$ cat src/rtl/mac_pkg.sv
// Shared constants, saturation-bound helper and stage record for the mac_pipe slice.
package mac_pkg;

    localparam int DEF_WIDTH     = 16;
    localparam int DEF_ACC_WIDTH = 40;
    localparam int DEF_CNT_WIDTH = 16;
    localparam int BOUND_W       = 128;

    // Largest (neg=0) or smallest (neg=1) signed value representable in w bits.
    function automatic logic signed [BOUND_W-1:0] sat_bound(input int w, input logic neg);
        logic signed [BOUND_W-1:0] one;
        one = BOUND_W'(1);
        return neg ? -(one <<< (w - 1)) : (one <<< (w - 1)) - one;
    endfunction

    typedef struct packed {
        logic signed [DEF_WIDTH-1:0]   a;
        logic signed [DEF_WIDTH-1:0]   b;
        logic signed [2*DEF_WIDTH-1:0] prod;
        logic                          last;
        logic                          vld;
    } mac_stage_t;

endpackage

$ cat src/rtl/mac_pipe_wallace_mult.sv
// wallace_mult: combinational signed WIDTH x WIDTH multiplier, partial products reduced by 3:2 carry-save layers.
module wallace_mult
    import mac_pkg::*;
#(
    parameter int WIDTH = DEF_WIDTH
) (
    input  logic signed [WIDTH-1:0]   i_a,
    input  logic signed [WIDTH-1:0]   i_b,
    output logic signed [2*WIDTH-1:0] o_p
);

    localparam int PW = 2 * WIDTH;
    localparam int NR = WIDTH + 1;

    logic [PW-1:0] w_a_ext;
    logic [PW-1:0] w_rows [NR];
    logic [PW-1:0] w_next [NR];
    int            w_n;
    int            w_m;

    assign w_a_ext = PW'(i_a);

    always_comb begin
        w_rows = '{default: '0};
        w_next = '{default: '0};
        w_m    = 0;
        for (int i = 0; i < WIDTH - 1; i++)
            w_rows[i] = i_b[i] ? (w_a_ext << i) : '0;
        // The sign bit of b has negative weight: add ~(a<<(W-1)) plus a separate +1 row.
        w_rows[WIDTH-1] = i_b[WIDTH-1] ? ~(w_a_ext << (WIDTH - 1)) : '0;
        w_rows[WIDTH]   = PW'(i_b[WIDTH-1]);
        w_n = NR;
        for (int lvl = 0; lvl < NR; lvl++) begin
            if (w_n > 2) begin
                w_next = '{default: '0};
                w_m    = 0;
                for (int i = 0; i + 2 < NR; i += 3) begin
                    if (i + 2 < w_n) begin
                        w_next[w_m]   = w_rows[i] ^ w_rows[i+1] ^ w_rows[i+2];
                        w_next[w_m+1] = ((w_rows[i] & w_rows[i+1]) | (w_rows[i] & w_rows[i+2]) |
                                         (w_rows[i+1] & w_rows[i+2])) << 1;
                        w_m += 2;
                    end
                end
                for (int i = 0; i < NR; i++) begin
                    if (i >= (w_n / 3) * 3 && i < w_n) begin
                        w_next[w_m] = w_rows[i];
                        w_m += 1;
                    end
                end
                w_rows = w_next;
                w_n    = w_m;
            end
        end
        o_p = signed'(w_rows[0] + w_rows[1]);
    end

endmodule

$ cat src/rtl/mac_pipe.sv
// mac_pipe: 3-stage pipelined signed MAC with grouped results under valid/ready.
// Build option: define MAC_SATURATE_EN to clamp the accumulator on overflow instead of wrapping.
module mac_pipe
    import mac_pkg::*;
#(
    parameter int WIDTH     = DEF_WIDTH,
    parameter int ACC_WIDTH = DEF_ACC_WIDTH,
    parameter int CNT_WIDTH = DEF_CNT_WIDTH
) (
    input  logic                        clk,
    input  logic                        rst,
    input  logic                        in_valid,
    output logic                        in_ready,
    input  logic signed [WIDTH-1:0]     in_a,
    input  logic signed [WIDTH-1:0]     in_b,
    input  logic                        in_last,
    output logic                        out_valid,
    input  logic                        out_ready,
    output logic signed [ACC_WIDTH-1:0] out_acc,
    output logic [CNT_WIDTH-1:0]        out_count,
    output logic                        out_ovf
);

`ifdef MAC_SATURATE_EN
    localparam logic signed [ACC_WIDTH-1:0] ACC_MAX = ACC_WIDTH'(sat_bound(ACC_WIDTH, 1'b0));
    localparam logic signed [ACC_WIDTH-1:0] ACC_MIN = ACC_WIDTH'(sat_bound(ACC_WIDTH, 1'b1));
`endif

    // Returns {sticky overflow, next accumulator}.
    function automatic logic [ACC_WIDTH:0] acc_step(input logic signed [ACC_WIDTH-1:0] acc,
                                                    input logic signed [ACC_WIDTH-1:0] addend,
                                                    input logic                        ovf_in);
        logic signed [ACC_WIDTH-1:0] sum;
        logic                        ovf;
        sum = acc + addend;
        ovf = (acc[ACC_WIDTH-1] == addend[ACC_WIDTH-1]) && (sum[ACC_WIDTH-1] != acc[ACC_WIDTH-1]);
`ifdef MAC_SATURATE_EN
        if (ovf_in)
            sum = acc;
        else if (ovf)
            sum = acc[ACC_WIDTH-1] ? ACC_MIN : ACC_MAX;
`endif
        return {ovf_in | ovf, sum};
    endfunction

    logic                        w_adv;
    logic signed [2*WIDTH-1:0]   w_prod;
    logic signed [ACC_WIDTH-1:0] w_prod_ext;
    logic [ACC_WIDTH:0]          w_step;

    logic                        r_vld_p0, r_vld_p1;
    logic signed [WIDTH-1:0]     r_a_p0, r_b_p0;
    logic                        r_last_p0, r_last_p1;
    logic signed [2*WIDTH-1:0]   r_prod_p1;
    logic signed [ACC_WIDTH-1:0] r_acc_p2;
    logic [CNT_WIDTH-1:0]        r_cnt_p2;
    logic                        r_ovf_p2;
    logic                        r_out_valid;
    logic signed [ACC_WIDTH-1:0] r_out_acc;
    logic [CNT_WIDTH-1:0]        r_out_count;
    logic                        r_out_ovf;

    assign in_ready   = !(r_out_valid && !out_ready);
    assign w_adv      = in_ready;
    assign w_prod_ext = ACC_WIDTH'(r_prod_p1);
    assign w_step     = acc_step(r_acc_p2, w_prod_ext, r_ovf_p2);

    assign out_valid  = r_out_valid;
    assign out_acc    = r_out_acc;
    assign out_count  = r_out_count;
    assign out_ovf    = r_out_ovf;

    wallace_mult #(.WIDTH(WIDTH)) u_mult (
        .i_a (r_a_p0),
        .i_b (r_b_p0),
        .o_p (w_prod)
    );

    // S1 / S2 datapath: operands, then product
    always_ff @(posedge clk) begin
        if (w_adv) begin
            r_a_p0    <= in_a;
            r_b_p0    <= in_b;
            r_last_p0 <= in_last;
            r_prod_p1 <= w_prod;
            r_last_p1 <= r_last_p0;
        end
    end

    // S3: accumulate, close groups into the output register
    always_ff @(posedge clk) begin
        if (rst) begin
            r_vld_p0    <= 1'b0;
            r_vld_p1    <= 1'b0;
            r_acc_p2    <= '0;
            r_cnt_p2    <= '0;
            r_ovf_p2    <= 1'b0;
            r_out_valid <= 1'b0;
            r_out_acc   <= '0;
            r_out_count <= '0;
            r_out_ovf   <= 1'b0;
        end else begin
            if (w_adv) begin
                r_vld_p0 <= in_valid;
                r_vld_p1 <= r_vld_p0;
                if (r_vld_p1) begin
                    if (r_last_p1) begin
                        r_out_acc   <= w_step[ACC_WIDTH-1:0];
                        r_out_count <= r_cnt_p2 + CNT_WIDTH'(1);
                        r_out_ovf   <= w_step[ACC_WIDTH];
                        r_acc_p2    <= '0;
                        r_cnt_p2    <= '0;
                        r_ovf_p2    <= 1'b0;
                    end else begin
                        r_acc_p2    <= w_step[ACC_WIDTH-1:0];
                        r_cnt_p2    <= r_cnt_p2 + CNT_WIDTH'(1);
                        r_ovf_p2    <= w_step[ACC_WIDTH];
                    end
                end
            end
            if (w_adv && r_vld_p1 && r_last_p1)
                r_out_valid <= 1'b1;
            else if (out_ready)
                r_out_valid <= 1'b0;
        end
    end

endmodule

$ cat config.mk
export PLATFORM = asap7
export DESIGN_NAME = mac_pipe
export DESIGN_NICKNAME = d
export VERILOG_FILES = /design/src/rtl/mac_pkg.sv /design/src/rtl/mac_pipe_wallace_mult.sv /design/src/rtl/mac_pipe.sv
export SDC_FILE = /design/constraint.sdc
export NUM_CORES = 1
export LEC_CHECK = 0
export ABC_CLOCK_PERIOD_IN_PS = 1151
export BUFFER_PORTS_ARGS = -buffer_cell BUFx4_ASAP7_75t_R
export CAP_MARGIN = 25
export CORE_ASPECT_RATIO = 0.9
export CORE_MARGIN = 3
export CORE_UTILIZATION = 64
export CORNER = TC
export CTS_BUF_LIST = BUFx4_ASAP7_75t_R
export CTS_CLUSTER_DIAMETER = 10
export CTS_CLUSTER_SIZE = 30
export DETAILED_ROUTE_END_ITERATION = 8
export GPL_TIMING_DRIVEN = 1
export PLACE_DENSITY = 0.85
export SYNTH_ARGS = -nofsm -noshare
export SYNTH_HDL_FRONTEND = slang
export SYNTH_SLANG_ARGS = --single-unit
export TNS_END_PERCENT = 1
$ cat constraint.sdc
# times in ps, capacitances in fF
create_clock -name clk -period 1151 [get_ports clk]
set_input_delay 287.75 -clock clk [delete_from_list [all_inputs] [get_ports clk]]
set_output_delay 287.75 -clock clk [all_outputs]
set_load 1 [all_outputs]
# --- Yosys cells after proc, flatten, opt, wreduce, memory -nomap -nowiden ---
# Cells that the tools add are included.
word_totals:
  ff_bits: 183
  output_inout_bits: 59
classes:
  n_reduce_logical: 9
  muxes: 21
  n_bitwise: 108
  addsub: 3
  eq_ne: 2
ops:
  columns: ["cell", "n"]
  rows:
  - ["AND 31 bit", 43]
  - ["bitwise OR 31 bit", 30]
  - ["XOR 32 bit", 29]
  - ["2-to-1 mux 32 bit", 16]
  - ["AND 31 x 1 -> 31 bit", 2]
  - ["adder 40 x 32 -> 40 bit", 1]
  - ["2-to-1 mux 40 bit", 1]
  - ["adder 32 bit", 1]
  - ["inverter 32 bit", 1]
  - ["XOR 32 x 1 -> 32 bit", 1]
  - ["adder 16 x 1 -> 16 bit (second input constant)", 1]
  - ["2-to-1 mux 16 bit", 1]
  - ["logical AND 1 bit", 4]
  - ["2-to-1 mux 1 bit", 3]
  - ["AND reduction 3 bit", 1]
  - ["logical NOT 1 bit", 2]
  - ["AND reduction 2 bit", 1]
  - ["nonzero test 2 bit", 1]
  - ["equality test 1 bit", 1]
  - ["!= test 1 bit", 1]
  - ["inverter 1 bit", 1]
  - ["bitwise OR 1 bit", 1]

# --- Logic depth before layout (Yosys ltp) ---
depth:
  word_depth: 20
  depth_mapped: 26
  depth_no_buf: 23

# --- Modules after synthesis ---
# From an unflattened synthesis, not the netlist that was laid out.
hier_totals:
  hier_cells: 2436
  area_unflattened_um2: 291.090
by_module_without_submodules:
  columns: ["module", "seq_area_each_um2", "instances", "cells_per_inst", "area_per_inst_um2"]
  rows:
  - ["mac_pipe", 53.363, 1, 1178, 151.020]
  - ["wallace_mult", 0.000, 1, 1258, 140.070]

# --- Worst setup path after synthesis ---
# Ideal clock, no wire load.
synth_path:
  kind: "reg-to-reg"
  from: "reg r_b_p0[0]"
  to: "reg r_prod_p1[22]"
  setup_slack_ps: 228.5
  stages_incl_launch_ff: 22
  t_arrival_ps: 902.5
  required_ps: 1131.0
  path_cell_list: "DFFHQNx1 -> BUFx2 -> BUFx2 -> BUFx2 -> OR2x2 -> FAx1 -> INVx1 -> FAx1 -> FAx1 -> INVx1 -> FAx1 -> FAx1 -> FAx1 -> AO21x1 -> AO211x2 -> AOI21x1 -> OA211x2 -> OA31x2 -> NOR2x1 -> OA21x2 -> XNOR2x2 -> AO21x1"
synth_between:
  elab_chain_len: 20
  word_cells_on_any_way: 43
synth_rtl:
  columns: ["item", "line_no", "rtl"]
  rows:
  - ["start: declaration", "mac_pipe.sv:52", "logic signed [WIDTH-1:0] r_a_p0, r_b_p0;"]
  - ["start signal: assignment", "mac_pipe.sv:83", "r_b_p0 <= in_b;"]
  - ["2-to-1 mux 32 bit *", "mac_pipe_wallace_mult.sv:28", "w_rows[i] = i_b[i] ? (w_a_ext << i) : '0;"]
  - ["AND 31 bit", "mac_pipe_wallace_mult.sv:40", "w_next[w_m+1] = ((w_rows[i] & w_rows[i+1]) | (w_rows[i] & w_rows[i+2]) |"]
  - ["bitwise OR 31 bit (2 in a row)", "mac_pipe_wallace_mult.sv:40", null]
  - ["AND 31 bit", "mac_pipe_wallace_mult.sv:40", null]
  - ["bitwise OR 31 bit (2 in a row)", "mac_pipe_wallace_mult.sv:40", null]
  - ["AND 31 bit", "mac_pipe_wallace_mult.sv:40", null]
  - ["bitwise OR 31 bit (2 in a row)", "mac_pipe_wallace_mult.sv:40", null]
  - ["AND 31 bit", "mac_pipe_wallace_mult.sv:40", null]
  - ["bitwise OR 31 bit (2 in a row)", "mac_pipe_wallace_mult.sv:40", null]
  - ["AND 31 bit", "mac_pipe_wallace_mult.sv:40", null]
  - ["bitwise OR 31 bit (2 in a row)", "mac_pipe_wallace_mult.sv:40", null]
  - ["AND 31 bit", "mac_pipe_wallace_mult.sv:40", null]
  - ["bitwise OR 31 bit (2 in a row)", "mac_pipe_wallace_mult.sv:40", null]
  - ["adder 32 bit *", "mac_pipe_wallace_mult.sv:55", "o_p = signed'(w_rows[0] + w_rows[1]);"]
  - ["end signal: assignment", "mac_pipe.sv:85", "r_prod_p1 <= w_prod;"]
  - ["end: declaration", "mac_pipe.sv:54", "logic signed [2*WIDTH-1:0] r_prod_p1;"]
# Every way passes the cells marked *; elsewhere a longest branch is shown, timed or not.
# A chain may end at the register's enable or synchronous reset.

# --- Worst setup path after layout ---
layout_path:
  from: "reg r_b_p0[1]"
  to: "reg r_prod_p1[29]"
# Same word-level chain as after synthesis.

==> results.txt <==
Status: complete, no violations
Worst reg2reg path depth: 18
WS Path Type: reg2reg
M2 Wirelength: 1.77 mm
Die X: 27.9 um
Share of cells above drive strength 1: 34.8%
R2R Path Start: r_b_p0[1]$_DFFE_PN_
Cts hold-fix bufs: 0
Worst setup EP type: flop
Clock skew: 9.13 ps
Setup crit start kind: flop
R2R setup slack: 140 ps
CTS tree: built
Cts bufs inserted: 17
DR pass1 iterations: 4
Data arrival, critical path: 1082 ps
Synth Instances: 2311
Port Buffer Count: 95
Yosys top cell by area: DFFHQNx1
Detailed Place HPWL: 4.20 mm
Reg clk slew, reported paths: 32 ps
Critical path data required time: 1223 ps
Highest layer used for signal routing: M5
Area delta synth->final: 3.84%
Post-CTS Setup Inserts: 0
Max-Slew Margin vs Limit: 31.0%
N_diodes: 0
H-tree depth: 4
Post-layout min period: 1011 ps
First-pass GRT wire length: 8.67 mm
Hold path cells: 1
Routed Antenna Nets: 0
Seq/Total Area, Yosys: 19.3%
Core area: 425 um2
Fmax: 0.989 GHz
Synth warn: 1
Finished Core Util: 67.4%
Hold Fails Final Rpt: 0
CTS sink count: 183
Vias in the first global route: 17632
WL final: 5.26 mm
Hold path endpoint: out_count[3]$_SDFFE_PP0P_
Post-synth net total: 2570
Clock buffer depth: 2
Clock Latency Late Sink: 88 ps
1st-iter DRT viols: 436
Syn_area_per_cell: 0.119 um2
Top cells by area, synth: DFFHQNx1 (19%), FAx1 (16%), XNOR2x2 (7.0%)
Starting Density: 64.9%
Max-Cap Viols: 0
Total congestion overflow: 0
Critical R2R Capture: r_prod_p1[29]$_DFFE_PN_
Final setup TNS: 0 ps
Detail Route M3 WL: 2.70 mm
Cell Area, Synth: 276 um2
Synth top area share: 19.3%
Synth unique cells: 40
Max-slew violation count: 0
HP Class: reg2reg
Wire per inst: 2.13 um
CP max FO: 25
Asr flop ratio synth: 0%
Root Driver: BUFx4
Vert. Die Dim: 25.7 um
Worst-margin pin slew: 221 ps
Hold Startpoint: out_count[3]$_SDFFE_PP0P_
Most used DFF post-synth: DFFHQNx1
Largest net degree at the start of global routing: 68
Tot GR Track Use: 8.99%
RSZ-0062 raised after global routing: false
Via Count: 18546
Die area: 717 um2
DRC: 0
GPL Wtd Cong: 0.588
Final worst path period share: 87.8%
# resized after CTS: 0
Final Setup Violations: 0
Via/cell ratio: 7.50
Row cnt: 72
M4 routed WL: 681 um
IO Pins: 96
Final net count: 2574
Synth Register Bits: 183
cells in the final DEF (no fill, tap or decap), types with 73 or more instances in the layout:
master	netlist	layout
BUFx4	0	112
XNOR2x2	121	121
OR2x2	154	154
NAND2x1	112	112
AO21x1	145	145
AND2x2	102	102
OR3x1	73	73
NOR2x1	220	220
MAJx2	75	75
FAx1	222	222
XOR2x2	79	79
INVx1	351	349
DFFHQNx1	183	183
kinds of logic after synthesis:
| group | synth area share [%] |
|---|---|
| buffers and inverters | 9.18 |
| AO/OA/AOI/OAI | 15.2 |
| AND/OR/NAND/NOR | 24.6 |
| XOR/XNOR | 11.7 |
| flip-flops | 19.3 |
| adder cells (fa/ha/maj) | 20.0 |
how the worst max path moves through the flow:
stage                             start                      end  slack, ps  cells after the start
finish              r_b_p0[1]$_DFFE_PN_  r_prod_p1[29]$_DFFE_PN_        140                     18
global route        r_b_p0[1]$_DFFE_PN_  r_prod_p1[29]$_DFFE_PN_        102                     18
CTS                 r_b_p0[1]$_DFFE_PN_  r_prod_p1[29]$_DFFE_PN_        140                     18
detailed placement  r_b_p0[1]$_DFFE_PN_  r_prod_p1[29]$_DFFE_PN_        140                     18
global placement    r_b_p0[1]$_DFFE_PN_  r_prod_p1[29]$_DFFE_PN_        152                     18
floorplan           r_b_p0[0]$_DFFE_PN_  r_prod_p1[22]$_DFFE_PN_        229                     21
flip-flops by register name, indices dropped and copies added (netlist names):
register and flops:
out_acc 40, r_acc_p2 40, r_prod_p1 32, out_count 16, r_a_p0 16, r_b_p0 16, r_cnt_p2 16, out_ovf 1
out_valid 1, r_last_p0 1, r_last_p1 1, r_ovf_p2 1, r_vld_p0 1, r_vld_p1 1
Yosys cell counts (8+ instances only):
library cell  count
AND2x2          102
AND3x1           45
AND4x1           13
AO21x1          145
AO221x1           8
AO22x1           10
AOI21x1          38
BUFx2           133
DFFHQNx1        183
FAx1            222
INVx1           351
MAJx2            75
NAND2x1         112
NOR2x1          220
OA211x2          49
OA21x2           55
OAI21x1          31
OAI22x1          22
OR2x2           154
OR3x1            73
OR4x1            18
XNOR2x2         121
XOR2x2           79
worst max-delay path, stage by stage, from the launching register on:
cell	delay (ps)
DFFHQNx1	143
OR2x2	55
FAx1	50
INVx1	18
FAx1	67
FAx1	73
INVx1	21
FAx1	68
FAx1	153
FAx1	76
AO21x1	32
NOR2x1	11
AO22x1	31
AO32x1	44
AOI21x1	26
AO22x1	40
OA31x2	36
XNOR2x1	21
OA21x2	22
metrics by stage:
stage | instance area [um2] | setup WS, ps | cells | hold WS [ps]
floorplan | 276 | 229 | 2311 | 56.5
global placement | 282 | 152 | 2440 | 58.3
detailed placement | 282 | 140 | 2440 | 59.0
CTS | 287 | 140 | 2472 | 58.8
global route | 287 | 102 | 2472 | 62.6
finish | 287 | 140 | 2472 | 59.1
final cells by class:
type	count	area, um2
Tap cell	144	4.20
Sequential cell	183	53.4
Clock buffer	17	1.74
Timing Repair Buffer	120	11.9
Multi-Input combinational cell	1641	197
Clock inverter	15	2.68
Inverter	352	15.5
Fill cell	2104	138
metal layers:
metal  vias to the layer above  track usage (%)
M3                        1224             18.6
M1                        6829                -
M6                           0                0
M7                           -                0
M5                           0             1.64
M4                         108             2.71
M2                       10385             20.5
Power is left out: the tool's default activity adds up to more than one toggle a clock period on the data nets, which glitch-free logic cannot reach.
